## src/rtl/aux_uart_boot_loader.sv

```systemverilog
// UART boot loader: receives 8N1 bytes on aux_uart_rx and packs them little-endian into
// 32-bit memory writes while holding the MCU in reset. Boot ends after an idle timeout.
module aux_uart_boot_loader #(
  parameter int CLK_FREQUENCY = 50000000,
  parameter int BAUD_RATE     = 115200,
  parameter int ADDR_WIDTH    = 14,
  parameter int IDLE_TIMEOUT  = 5000000
) (
  input  logic                  clk,
  input  logic                  reset,
  input  logic                  aux_uart_rx,
  output logic                  boot_active,
  output logic                  mem_we,
  output logic [ADDR_WIDTH-1:0] mem_addr,
  output logic [31:0]           mem_wdata,
  output logic [7:0]            rx_byte,
  output logic                  rx_valid,
  output logic                  framing_error
);

  localparam int DIV = CLK_FREQUENCY / BAUD_RATE;
  localparam int CW  = $clog2(DIV);
  localparam int TW  = $clog2(IDLE_TIMEOUT + 1);

  localparam logic [CW-1:0]         CNT_ZERO   = CW'(0);
  localparam logic [CW-1:0]         CNT_ONE    = CW'(1);
  localparam logic [CW-1:0]         CNT_HALF   = CW'(DIV / 2 - 1);
  localparam logic [CW-1:0]         CNT_LAST   = CW'(DIV - 1);
  localparam logic [TW-1:0]         TIMER_ZERO = TW'(0);
  localparam logic [TW-1:0]         TIMER_ONE  = TW'(1);
  // One cycle early so the flush strobe is visible while the timer shows IDLE_TIMEOUT-1.
  localparam logic [TW-1:0]         TIMER_FIRE = TW'(IDLE_TIMEOUT - 2);
  localparam logic [ADDR_WIDTH-1:0] ADDR_ZERO  = ADDR_WIDTH'(0);
  localparam logic [ADDR_WIDTH-1:0] ADDR_ONE   = ADDR_WIDTH'(1);

  typedef enum logic [2:0] {
    ST_IDLE,
    ST_START,
    ST_DATA,
    ST_STOP,
    ST_BREAK
  } rx_state_t;

  logic            rx_meta_r;
  logic            rxs_r;
  rx_state_t       state_r, state_s;
  logic [CW-1:0]   cnt_r, cnt_s;
  logic [2:0]      bit_r, bit_s;
  logic [7:0]      shift_r, shift_s;
  logic            byte_done_s;
  logic            frame_err_s;

  logic [1:0]      idx_r;
  logic [TW-1:0]   timer_r;
  logic            armed_r;
  logic            ending_r;
  logic            load_s;
  logic            timeout_s;

  // Two-flop synchronizer for the asynchronous receive line.
  always_ff @(posedge clk) begin
    if (reset) begin
      rx_meta_r <= 1'b1;
      rxs_r     <= 1'b1;
    end else begin
      rx_meta_r <= aux_uart_rx;
      rxs_r     <= rx_meta_r;
    end
  end

  // Receiver state register.
  always_ff @(posedge clk) begin
    if (reset) begin
      state_r <= ST_IDLE;
      cnt_r   <= CNT_ZERO;
      bit_r   <= 3'd0;
      shift_r <= 8'h00;
    end else begin
      state_r <= state_s;
      cnt_r   <= cnt_s;
      bit_r   <= bit_s;
      shift_r <= shift_s;
    end
  end

  // Receiver next-state logic: mid-bit sampling, LSB first.
  always_comb begin
    state_s     = state_r;
    cnt_s       = cnt_r + CNT_ONE;
    bit_s       = bit_r;
    shift_s     = shift_r;
    byte_done_s = 1'b0;
    frame_err_s = 1'b0;
    case (state_r)
      ST_IDLE: begin
        cnt_s = CNT_ZERO;
        if (!rxs_r) begin
          state_s = ST_START;
        end else begin
          state_s = ST_IDLE;
        end
      end
      ST_START: begin
        if (cnt_r == CNT_HALF) begin
          cnt_s = CNT_ZERO;
          bit_s = 3'd0;
          if (!rxs_r) begin
            state_s = ST_DATA;
          end else begin
            state_s = ST_IDLE;
          end
        end else begin
          state_s = ST_START;
        end
      end
      ST_DATA: begin
        if (cnt_r == CNT_LAST) begin
          cnt_s   = CNT_ZERO;
          shift_s = {rxs_r, shift_r[7:1]};
          bit_s   = bit_r + 3'd1;
          if (bit_r == 3'd7) begin
            state_s = ST_STOP;
          end else begin
            state_s = ST_DATA;
          end
        end else begin
          state_s = ST_DATA;
        end
      end
      ST_STOP: begin
        if (cnt_r == CNT_LAST) begin
          cnt_s = CNT_ZERO;
          if (rxs_r) begin
            byte_done_s = 1'b1;
            state_s     = ST_IDLE;
          end else begin
            frame_err_s = 1'b1;
            state_s     = ST_BREAK;
          end
        end else begin
          state_s = ST_STOP;
        end
      end
      ST_BREAK: begin
        cnt_s = CNT_ZERO;
        if (rxs_r) begin
          state_s = ST_IDLE;
        end else begin
          state_s = ST_BREAK;
        end
      end
      default: begin
        state_s = ST_IDLE;
        cnt_s   = CNT_ZERO;
      end
    endcase
  end

  // A byte completing on the timeout cycle suppresses the timeout (byte wins).
  always_comb begin
    load_s    = byte_done_s && boot_active && !ending_r;
    timeout_s = armed_r && boot_active && !ending_r && !byte_done_s &&
                (timer_r == TIMER_FIRE);
  end

  // Byte reporting, word assembly, memory writes and boot timeout.
  always_ff @(posedge clk) begin
    if (reset) begin
      rx_byte       <= 8'h00;
      rx_valid      <= 1'b0;
      framing_error <= 1'b0;
      mem_we        <= 1'b0;
      mem_addr      <= ADDR_ZERO;
      mem_wdata     <= 32'h0000_0000;
      idx_r         <= 2'd0;
      timer_r       <= TIMER_ZERO;
      armed_r       <= 1'b0;
      ending_r      <= 1'b0;
      boot_active   <= 1'b1;
    end else begin
      rx_valid <= byte_done_s;
      mem_we   <= 1'b0;
      if (byte_done_s) begin
        rx_byte <= shift_r;
      end
      if (frame_err_s) begin
        framing_error <= 1'b1;
      end

      if (mem_we) begin
        mem_addr  <= mem_addr + ADDR_ONE;
        mem_wdata <= 32'h0000_0000;
        idx_r     <= 2'd0;
      end else if (load_s) begin
        mem_wdata[{idx_r, 3'b000} +: 8] <= shift_r;
        idx_r  <= idx_r + 2'd1;
        mem_we <= (idx_r == 2'd3);
      end else if (timeout_s) begin
        mem_we <= (idx_r != 2'd0);
      end

      if (byte_done_s) begin
        armed_r <= 1'b1;
        timer_r <= TIMER_ZERO;
      end else if (armed_r && boot_active && !ending_r) begin
        timer_r <= timer_r + TIMER_ONE;
      end

      if (timeout_s) begin
        ending_r <= 1'b1;
      end
      if (ending_r) begin
        boot_active <= 1'b0;
      end
    end
  end

endmodule

```

## config.mk

```make
export PLATFORM = ihp-sg13g2
export DESIGN_NAME = aux_uart_boot_loader
export DESIGN_NICKNAME = d
export VERILOG_FILES = /design/src/rtl/aux_uart_boot_loader.sv
export SDC_FILE = /design/constraint.sdc
export NUM_CORES = 1
export LEC_CHECK = 0
export BUFFER_PORTS_ARGS = -buffer_cell sg13g2_buf_2
export CAP_MARGIN = 0
export CORE_ASPECT_RATIO = 0.8
export CORE_UTILIZATION = 42
export DETAILED_ROUTE_END_ITERATION = 10
export GPL_TIMING_DRIVEN = 0
export PLACE_DENSITY = 0.73
export SETUP_SLACK_MARGIN = 0.2
export SKIP_CTS_REPAIR_TIMING = 1
export SLEW_MARGIN = 10
export SYNTH_ARGS = -nofsm -noshare
export SYNTH_HDL_FRONTEND = slang
export SYNTH_SLANG_ARGS = --single-unit
```

## constraint.sdc

```tcl
create_clock -name clk -period 2.2 [get_ports clk]
set_clock_uncertainty 0.05 [all_clocks]
set_input_delay 0.22 -clock clk [delete_from_list [all_inputs] [get_ports clk]]
set_output_delay 0.22 -clock clk [all_outputs]
set_load 0.02 [all_outputs]
```

# Word level (Yosys, flattened, before mapping)
# Cells that the tools add are included.
[op_classes]
n_addsub = 6
eq_ne = 11
shifts = 2
muxes = 23
reduce_logical = 16
[ops]
columns = ["operator", "n"]
rows = [
  ["bitwise mux 32 bit", 1],
  ["variable shift 8 x 7 -> 32 bit (first input constant)", 1],
  ["variable part select 8 x 7 -> 32 bit", 1],
  ["adder 23 x 1 -> 23 bit (second input constant)", 1],
  ["== test 23 bit (second input constant)", 1],
  ["two-way mux 3 bit", 6],
  ["two-way mux 9 bit", 2],
  ["one-hot mux 9 bit (2 select lines)", 1],
  ["one-hot mux 3 bit (5 select lines)", 1],
  ["adder 14 x 1 -> 14 bit (second input constant)", 1],
  ["two-way mux 1 bit", 10],
  ["adder 9 x 1 -> 9 bit (second input constant)", 1],
  ["== test 9 x 8 -> 1 bit (second input constant)", 1],
  ["== test 9 bit (second input constant)", 1],
  ["negator 5 -> 7 bit", 1],
  ["== test 3 x 2 -> 1 bit (second input constant)", 2],
  ["== test 3 bit (second input constant)", 2],
  ["logical AND 1 bit", 6],
  ["one-hot mux 3 bit (2 select lines)", 1],
  ["OR reduction 2 bit", 3],
  ["!= test 2 bit (second input constant)", 2],
  ["nonzero test 2 bit", 2],
  ["adder 3 x 1 -> 3 bit (second input constant)", 1],
  ["== test 3 x 1 -> 1 bit (second input constant)", 1],
  ["other kinds (7)", 8],
]
[totals]
register_bits = 110
in_bits = 3
output_inout_bits = 58
elab_cells = 75

# Depth between registers and ports, before layout
# Gate-level depths: netlist (run 1).
[depth]
word_depth = 8
ltp_mapped = 8
depth_no_buf = 5

# Worst setup path after synthesis (run 1)
# No wires, ideal clock.
[synth_path]
path_kind = "register to register"
startpoint = "register cnt_r[0]"
endpoint = "register mem_wdata[23]"
setup_ps = 126
t_arrival_ps = 1135
required_time_ps = 2024
setup_slack_ps = 888
stages_incl_launch_ff = 9
n_path_buf = 3
synth_period_minus_slack_ps = 1312
path_cell_list = "dfrbpq_1 buf_8 nand2_1 or4_1 buf_2 buf_4 nor4_2 nand2_1 a21oi_1"
[synth_between]
elab_chain_cells = 5
[synth_lines]
columns = ["item", "line_no", "text"]
rows = [
  ["from (decl)", "47", "logic [CW-1:0] cnt_r, cnt_s;"],
  ["from (signal assigned)", "80", "cnt_r <= cnt_s;"],
  ["== test 9 bit", "131", "if (cnt_r == CNT_LAST) begin"],
  ["two-way mux 1 bit", "131", ""],
  ["two-way mux 1 bit", "94", "case (state_r)"],
  ["logical AND 1 bit (2 in series)", "161", "load_s = byte_done_s && boot_active && !ending_r;"],
  ["to (signal, indexed assignment)", "195", "mem_wdata[{idx_r, 3'b000} +: 8] <= shift_r;"],
  ["to (decl)", "15", "output logic [31:0] mem_wdata,"],
]
# Every way passes these cells.
# A chain may end at the register's enable or synchronous reset.

# Final worst setup path (run 1)
[layout_path]
startpoint = "register cnt_r[1]"
endpoint = "register mem_wdata[8]"
# Same word-level chain as after synthesis.

==> results by stage, run 1 <==
Outcome:
- The run finished, with violations left.
- The checks that failed: max-fanout violations.

Synthesis:
- After synthesis, the largest area contributor takes up between 50% and 60% of total cell area.
- After synthesis, the largest family of logic cells by area is simple AND/OR/NAND/NOR gates.
- In the post-synthesis netlist, the biggest area contributors are sg13g2_dfrbpq_1 57%, sg13g2_nand2_1 8.9%, sg13g2_a21oi_1 5.2%.
- For this run, the number of Yosys warnings is 1.
- The post-synthesis sequential area ratio is 56.6%.
- After synthesis, the share of cell area in mux cells is 0%.
- The count of cell types in the netlist is 32.
- Of the total synthesized cell area, the portion taken by XOR and XNOR cells is 7.32%.
- The synthesized netlist devotes about 6.6% of its cell area to compound gates.
- The number of flip-flops and latches in the synthesized netlist is 110.
- Summing the areas of all and, or, nand and nor instances in the mapped netlist gives approximately 25% of the synthesized area.
- After synthesis, the mean cell area works out to roughly 17 um2.
- The post-synthesis cell area is ~9500 um2.
- The number of instances in the synthesized netlist is between 500 and 600.
- Summed over all instances, the cell type with the most area after synthesis is sg13g2_dfrbpq_1.

Pwr:
- The clock network power share is between 30% and 40%.
- The net load switching power is roughly 0.6 mW.
- Of the total power, registers draw 61.3%.
- After layout, the design draws a total of roughly 4.4 mW.
- In this run the power density over the cells is around 380 nW/um2.
- The worst-case IR drop observed on VDD is 0.00981 V.
- The internal power is about 3.8 mW.
- The switching power share of the total is 13.8%.
- The combinational group share of total power is 1.4%.
- The leakage component of the power is a little over 700 nW.

Clock network:
- The TritonCTS clock tree is done.
- The H-tree depth reported by CTS is 4.
- The clock-pin slew reported for the worst setup and hold paths after clock tree synthesis is 30 ps.
- The clock tree root driver cell is sg13g2_buf_8.
- The number of clock sinks is 110.
- The buffer depth of the longest clock path is 2.
- The clock latency on the worst-skew pair is 300 ps.
- The CTS buffer count is 17.

STA:
- Dividing the final minimum period by the clock period gives about four fifths.
- The final-report max-slew violation count is 0.
- In this run the tightest slew margin relative to its limit is around 84%.
- The final count of hold timing violations is 0.
- The max-fanout violation count is 1.
- The peak clock frequency supported by timing is 566 MHz.
- The final sum of negative setup slack is 0 ps.
- Setup repair after global routing left no endpoint under its margin.
- The count of endpoints failing setup in the final report is 0.
- At the pin with the least slew margin, the transition time is 414 ps.
- Counting I/O delays and the setup requirement, the final critical path takes about 1800 ps.

Drt:
- The number of nets still failing antenna checks after routing is 0.
- The pre-antenna-repair detailed-routing pass consisted of 4 iterations.
- In the routed design, unresolved DRC markers number 0.
- The via-per-instance ratio is 5.42.
- Wires add up to roughly 17000 um.
- The routed wirelength normalized by instance count is 22.4 um.
- The via count is roughly 4.1k.
- The DRC marker count from the first detailed-route iteration is 263.

GRT:
- Global routing used roughly 17% of the available Metal2 tracks.
- The overall fraction of global-route tracks in use is approximately 7%.
- The initial antenna violation count is 0.
- Global routing consumed, on the Metal4 layer, 0% of the routing resources.
- The first global-routing pass estimated 27300 um of wire.
- The pin count of the biggest net entering global routing is 17.
- The number of global-route vias before repair came to 4179.
- The remaining global-route overflow is 0.
- The Metal3 track demand over resource is 11.2%.
- The most congested layer reported by global routing is Metal2.

Place:
- The HPWL after detailed placement is 13200 um.
- At the end of routability-driven placement, the weighted congestion stood at 0.486.
- The placed instances occupy a cell area of around 11000 um2.
- The count of input and output buffers is 59.

Hold path:
- The path class of the tightest hold or removal check is in -> reg.
- The count of cells along the worst hold path is 2.
- The launch instance of the worst min-delay path is aux_uart_rx.
- The worst hold endpoint is rx_meta_r.

Cells and area:
- The library cells used most frequently in the layout, excluding fill and tap cells, are 117 x sg13g2_nand2_1, 110 x sg13g2_dfrbpq_1, 110 x sg13g2_tiehi, 64 x sg13g2_buf_2, 55 x sg13g2_a21oi_1.
- Compared with the post-synthesis result, the final layout area differs by 23.3%.
- The repair_antennas step left the layout with diodes totalling 0.
- The net count of the finished layout is 760.
- Summing all non-filler instances in the final layout gives an area of about 12000 um2.
- The share of post-route cells with drive strength above 1 is about an eighth.
- The library cell used most frequently in the layout, excluding fill and tap cells, is sg13g2_nand2_1.

Worst setup path:
- For flop-to-flop paths, the worst setup slack is between 400 and 500 ps.
- The delay of the slowest cell on the worst path is 390 ps.
- The startpoint identified for the worst register-to-register timing path is cnt_r[1].
- The number of buffer and inverter instances along the worst setup path is 3.
- At the worst endpoint, the required time is 2310 ps.
- The worst setup path is launched from a register.
- The logic depth of the worst register-to-register path is 8.
- The worst setup path is of the reg -> reg kind.
- The largest individual stage delay along the critical path comes from the cell sg13g2_nor4_2.
- Traced cell by cell, the critical path runs through or2_1, or4_1, buf_2, buf_4, buf_1, nor4_2, nand2_1, a21oi_1.
- At the worst endpoint, the arrival time is roughly 1900 ps.
- In this run the worst path has a maximum fanout of 8.
- The gate family responsible for the most delay along the worst path is simple AND/OR/NAND/NOR gates.
- The terminus of the critical flop-to-flop path is mem_wdata[8].
- The category of the worst setup path capture point is a register.

Die:
- The area of the die is roughly 34000 um2.
- The initial utilization of the core area, before any placement, comes to a little over two fifths.
- Across the placement rows, the number of tap cells is 0.
- The die width is roughly 200 um.
- From bottom edge to top edge, the die measures roughly 170 um.
- The region available for standard cell placement spans between 20000 and 25000 um2.
- During I/O placement, the number of pins put on the boundary was between 60 and 70.
- The row count is 35.

Run:
- The max-cap check violation count is 0.
final cells by class:
cell class	instances	area, um2
Clock inverter	2	10.9
Timing Repair Buffer	77	666
Fill cell	1232	10500
Sequential cell	110	5390
Buffer	40	347
Inverter	11	59.9
Clock buffer	17	749
Multi-Input combinational cell	390	3720
Tie cell	110	798
kinds of logic (layout without fill, tap and decap cells):
kind of cell,after synthesis,count (layout)
and+or+nand+nor,274,274
buffers and inverters,51,147
xor gates and xnor gates,48,48
DFF,110,110
other,1,110
AOI/OAI and AO/OA,68,68
layer usage:
metal	vias up	wire length [um]
Metal4	0	351
Metal1	2203	-
Metal2	1825	8880
Metal5	-	0
Metal3	78	7750
registers in the layout, indices dropped and copies added, names as in the netlist, 2 cells and up:
name,count
mem_wdata,32
timer_r,23
mem_addr,14
cnt_r,9
rx_byte,8
shift_r,8
bit_r,3
state_r,3
idx_r,2
per-stage QoR:
stage                     setup WS [ps]  utilization (%)  hold WS (ps)  cells
after floorplan                     888                -           216    661
after global placement              673             48.8           222    720
after detailed placement            466             49.4           221    738
after CTS                           451             52.8          25.3    757
after global routing                296             52.8          24.0    757
final                               434             52.8          38.9    757
synth_stat cells, drive strengths merged:
cell type and instances:
nor2 53, nand2 118, nor4 13, or3 3, a21oi 55, nand3 17
and2 11, a21o 1, nand4 15, nor2b 6, tiehi 1, inv 11
or2 6, nand3b 2, xnor2 15, xor2 33, and3 6, nand2b 8
o21ai 10, or4 6, a22oi 2, buf 40, nor3 8, dfrbpq 110
and4 2
worst register-to-register path: stages (launching register included):
cell and delay (ps):
sg13g2_dfrbpq_1 210, sg13g2_or2_1 150, sg13g2_or4_1 210, sg13g2_buf_2 110, sg13g2_buf_4 90, sg13g2_buf_1 170
sg13g2_nor4_2 390, sg13g2_nand2_1 130, sg13g2_a21oi_1 120
power groups by stage:
| stage | combinational (mW) | sequential (mW) | clock, mW |
|---|---|---|---|
| final | 0.0596 | 2.70 | 1.65 |
| after global routing | 0.0689 | 2.70 | 1.75 |
| after CTS | 0.0562 | 2.70 | 1.67 |
| after detailed placement | 0.0558 | 2.73 | 0 |
| after global placement | 0.0506 | 2.73 | 0 |
| after floorplan | 0.0413 | 2.73 | 0 |
worst max-delay path by stage:
stage | from | endpoint | slack [ps] | cells after the start
3_3_place_gp | cnt_r[1] | mem_wdata[26] | 670 | 7
6_report | cnt_r[1] | mem_wdata[8] | 430 | 8
3_5_place_dp | cnt_r[1] | mem_wdata[26] | 470 | 8
4_1_cts | cnt_r[1] | mem_wdata[26] | 450 | 8
5_1_grt | cnt_r[1] | mem_wdata[0] | 300 | 8
2_1_floorplan | cnt_r[0] | mem_wdata[23] | 890 | 8
(Power assumes the default switching activity.)
==> run 2, diff against run 1 <==
--- a/config.mk
+++ b/config.mk
@@ -5,13 +5,14 @@
 export SDC_FILE = /design/constraint.sdc
 export NUM_CORES = 1
 export LEC_CHECK = 0
+export ABC_AREA = 1
 export BUFFER_PORTS_ARGS = -buffer_cell sg13g2_buf_2
 export CAP_MARGIN = 0
 export CORE_ASPECT_RATIO = 0.8
 export CORE_UTILIZATION = 42
 export DETAILED_ROUTE_END_ITERATION = 10
 export GPL_TIMING_DRIVEN = 0
-export PLACE_DENSITY = 0.73
+export PLACE_DENSITY = 0.76
 export SETUP_SLACK_MARGIN = 0.2
 export SKIP_CTS_REPAIR_TIMING = 1
 export SLEW_MARGIN = 10
==> constraint.sdc (replaced) <==
create_clock -name clk -period 1.45 [get_ports clk]
set_clock_uncertainty 0.05 [all_clocks]
set_input_delay 0.145 -clock clk [delete_from_list [all_inputs] [get_ports clk]]
set_output_delay 0.145 -clock clk [all_outputs]
set_load 0.02 [all_outputs]
==> results by stage, run 2 <==
Outcome:
- The final reports fail on max-fanout violations, negative setup slack.
- The flow ran to the end, but the final reports show violations.

Synthesis:
- Of the synthesized area, sequential elements account for between 50% and 60%.
- Sorting the synthesized cells by area gives the leading types as sg13g2_dfrbpq_1 60%, sg13g2_nor2_1 8.2%, sg13g2_nor3_1 6.1%.
- The synthesized design spends more area on one cell type than any other, namely sg13g2_dfrbpq_1.
- Summed over its instances, the top area cell type makes up 59.5% of the synthesized netlist area.
- The cell area that synthesis handed to floorplanning was 9050 um2.
- For this run, the number of Yosys warnings is 1.
- Synthesis inferred 110 register bits.
- Yosys instantiated no cell more often than sg13g2_dfrbpq_1.
- A synthesized cell averages approximately 16 um2.
- The number of instances in the synthesized netlist is 560.
- The leading register cell type out of synthesis is sg13g2_dfrbpq_1.
- The count of cell types in the netlist is 28.
- Ranked by instance count, the synthesized netlist is headed by 110 x sg13g2_dfrbpq_1, 102 x sg13g2_nor2_1, 68 x sg13g2_inv_1.

Drt:
- The first-pass iteration count of the detailed router is 4.
- The DRC marker count from the first detailed-route iteration is about 180.
- The via-per-instance ratio is around 5.3.
- The number of nets still failing antenna checks after routing is 0.
- For this run, design rule violations remaining after detail routing come to 0.
- The via count is 4429.
- The routed wirelength normalized by instance count is approximately 22 um.
- The detailed-route wire length is 18400 um.

Cells and area:
- In the final layout, the registers with the most flip-flops are mem_wdata (32), timer_r (23), mem_addr (14).
- mem_wdata holds more flip-flops than any other register.
- The share of post-route cells with drive strength above 1 is between 20% and 30%.
- The area of all placed cells without fillers is about 13000 um2.
- In the layout the commonest cells are 110 x sg13g2_tiehi, 102 x sg13g2_dfrbpq_1, 70 x sg13g2_buf_1, 68 x sg13g2_nor2_1, 66 x sg13g2_buf_2.
- Cells fill between 60 and 70% of the core in the end.
- The number of antenna diodes in the final layout is 0.
- The post-synthesis to final-layout area growth is 44.2%.
- The most common library cell in the layout ignoring fill and taps is sg13g2_tiehi.
- The number of flip-flops under the largest register name is 32.
- The net total in the final layout is 827.

GRT:
- The layer flagged by global routing as most heavily used is Metal2.
- Summed over all layers, the global routing overflow is 0.
- The initial antenna violation count is 0.
- Entering global routing, the biggest net connects 17 pins.
- The global routing usage on Metal2 is between 10% and 20%.
- The first-pass GRT wire length is 25200 um.
- Global routing used between 10% and 20% of the available Metal3 tracks.
- The number of global-route vias before repair is a little over 4k.
- The Metal4 global-route usage is 0%.
- For this run, the total global-route usage over all layers was measured as about 6.5%.

Hold path:
- In this run the worst hold path is classified as in -> reg.
- The launch instance of the worst min-delay path is reset.
- Counting instances, the worst hold path has a depth of 4.
- The worst hold path terminates at shift_r[7].

Clock network:
- The clock-pin slew reported for the worst setup and hold paths after clock tree synthesis is 30 ps.
- In this run the deepest clock path goes through 2 buffers.
- Clock tree synthesis selected as its root buffer the cell sg13g2_buf_8.
- The clock net in this run drives a total of 110 sinks.
- The clock latency on the worst-skew pair is roughly 300 ps.
- TritonCTS built the clock tree.
- The H-tree generated during clock tree synthesis spans 4 levels.
- Counting the buffers created by CTS gives 17.

Worst setup path:
- The kind of start point of the critical path is a register.
- The startpoint of the most critical register-to-register path is cnt_r[3].
- The setup slack of the most critical reg-to-reg path is -350 ps.
- The critical path goes through inv_4, nand3_1, nor4_2, nand2_2, nor4_2, nand4_1, buf_4, buf_2, nor2b_2, buf_8, buf_8, inv_8, nor2_2, nor3_2.
- For the worst flop-to-flop path, the logic depth is 14.
- At the worst endpoint, the required time is roughly 1600 ps.
- The startpoint-to-endpoint class of the critical path is reg -> reg.
- The delay of the slowest cell on the worst path is about 220 ps.
- Of all nets on the critical path, the largest fanout is 8.
- For the worst setup path, the data arrival time is 1930 ps.
- The highest-delay cell along the critical path is sg13g2_nor4_2.
- The worst setup path is captured at a register.
- In this run the critical register-to-register path is captured at mem_wdata[22].

STA:
- The share of the clock period used by the worst path after layout is 124%.
- The peak clock frequency supported by timing is about 550 MHz.
- The final-report max-slew violation count was 0.
- The transition at the pin with the smallest max-transition slack is approximately 280 ps.
- The relative max-transition margin is between 80% and 90%.
- In the post-route analysis, the smallest setup slack over all paths is -352 ps.
- The final count of hold timing violations is 0.
- The max-fanout violation count is 1.
- Setup repair after global routing could not meet its margin everywhere.
- Setup violations remaining at the end of the flow were counted as 67.
- The minimum clock period is roughly 1800 ps.

Place:
- In this run the tool buffered the top-level ports with around 60 buffer cells.
- The cell area after placement is between 10000 and 15000 um2.
- Routability-driven placement finished with a final weighted congestion of around 0.47.
- The half-perimeter wire length after detailed placement is approximately 12000 um.

Pwr:
- In this run, flip-flops and latches consume 59.7% of the power.
- The worst IR drop on VDD is between 0.007 and 0.008 V.
- The share of total power dissipated in combinational logic is 2.0%.
- Net switching is between 10 and 15% of the power.
- The clock network is responsible for about two fifths of the overall power.
- The power density over cell area is 527 nW/um2.
- The leakage component of the power is 598 nW.
- The net load switching power is between 0.9 and 1 mW.
- Cell internal power was estimated by the tool at between 5 and 6 mW.

Die:
- The die is ~170 um tall.
- Tap insertion was completed with 0 tapcells.
- The row count is 34.
- Once the floorplan was initialized, standard cells occupied 43.0% of the core.
- During I/O placement, the number of pins put on the boundary was between 60 and 70.
- The area of the die is ~33000 um2.
- The die width is roughly 200 um.
- The core outline area is 21000 um2.

Run:
- Across the run, the number of max-cap violations was 0.
==> run 2: through the flow <==
step / power [mW] / cells / hold WS, ps / TNS [ps] / setup WS [ps]
floorplan: 4.21 / 669 / 192 / 0 / 25.8
global placement: 4.22 / 728 / 204 / -2790 / -205
detailed placement: 4.23 / 746 / 211 / -15220 / -448
CTS: 6.86 / 778 / -65.2 / -16200 / -512
global route: 7.05 / 837 / 171 / -20170 / -400
finish: 6.88 / 837 / 186 / -15550 / -352
==> run 2: critical path: cells and delay by family (launching register included) <==
| kind | cells | cell delay, ps |
|---|---|---|
| simple gates | 8 | 960 |
| buf+inv | 6 | 480 |
| flops | 1 | 190 |
==> run 2: worst max-delay path by stage <==
stage / depth (start not counted) / to / slack (ps) / start
2_1_floorplan: 8 / timer_r[20] / 30 / boot_active
5_1_grt: 14 / mem_wdata[15] / -400 / cnt_r[3]
4_1_cts: 13 / mem_wdata[26] / -510 / cnt_r[3]
6_report: 14 / mem_wdata[22] / -350 / cnt_r[3]
3_5_place_dp: 13 / mem_wdata[28] / -450 / cnt_r[3]
3_3_place_gp: 10 / timer_r[20] / -200 / ending_r
==> run 2: final cells by class <==
| type | count | area, um2 |
|---|---|---|
| inverter | 73 | 484 |
| clock buffer | 30 | 844 |
| fill | 1011 | 7990 |
| timing repair buffer | 136 | 1630 |
| clock inverter | 2 | 10.9 |
| buffer | 16 | 288 |
| multi-input combinational | 360 | 3590 |
| tie | 110 | 798 |
| sequential | 110 | 5400 |
==> run 2: power by group through the flow <==
stage / Clock, mW / Combinational [mW] / Sequential (mW)
final: 2.64 / 0.140 / 4.10
after global routing: 2.79 / 0.155 / 4.10
after CTS: 2.67 / 0.0851 / 4.10
after detailed placement: 0 / 0.0846 / 4.14
after global placement: 0 / 0.0780 / 4.14
after floorplan: 0 / 0.0631 / 4.14
==> run 2: cell families (layout without fill, tap and decap cells) <==
family | Yosys count | in the layout | share of synthesized area (%)
and+or+nand+nor | 292 | 292 | 27.1
buffers and inverters | 89 | 257 | 6.03
xor gates and xnor gates | 3 | 3 | 0.481
AOI/OAI and AO/OA | 65 | 65 | 6.77
other | 1 | 110 | 0.0802
DFF | 110 | 110 | 59.5
==> run 2: layer usage <==
layer	wire length, um	part of all wire (%)	vias up
Metal1	-	-	2353
Metal2	10400	57	1968
Metal3	7350	40	108
Metal4	638	3.5	0
Metal5	0	0	-
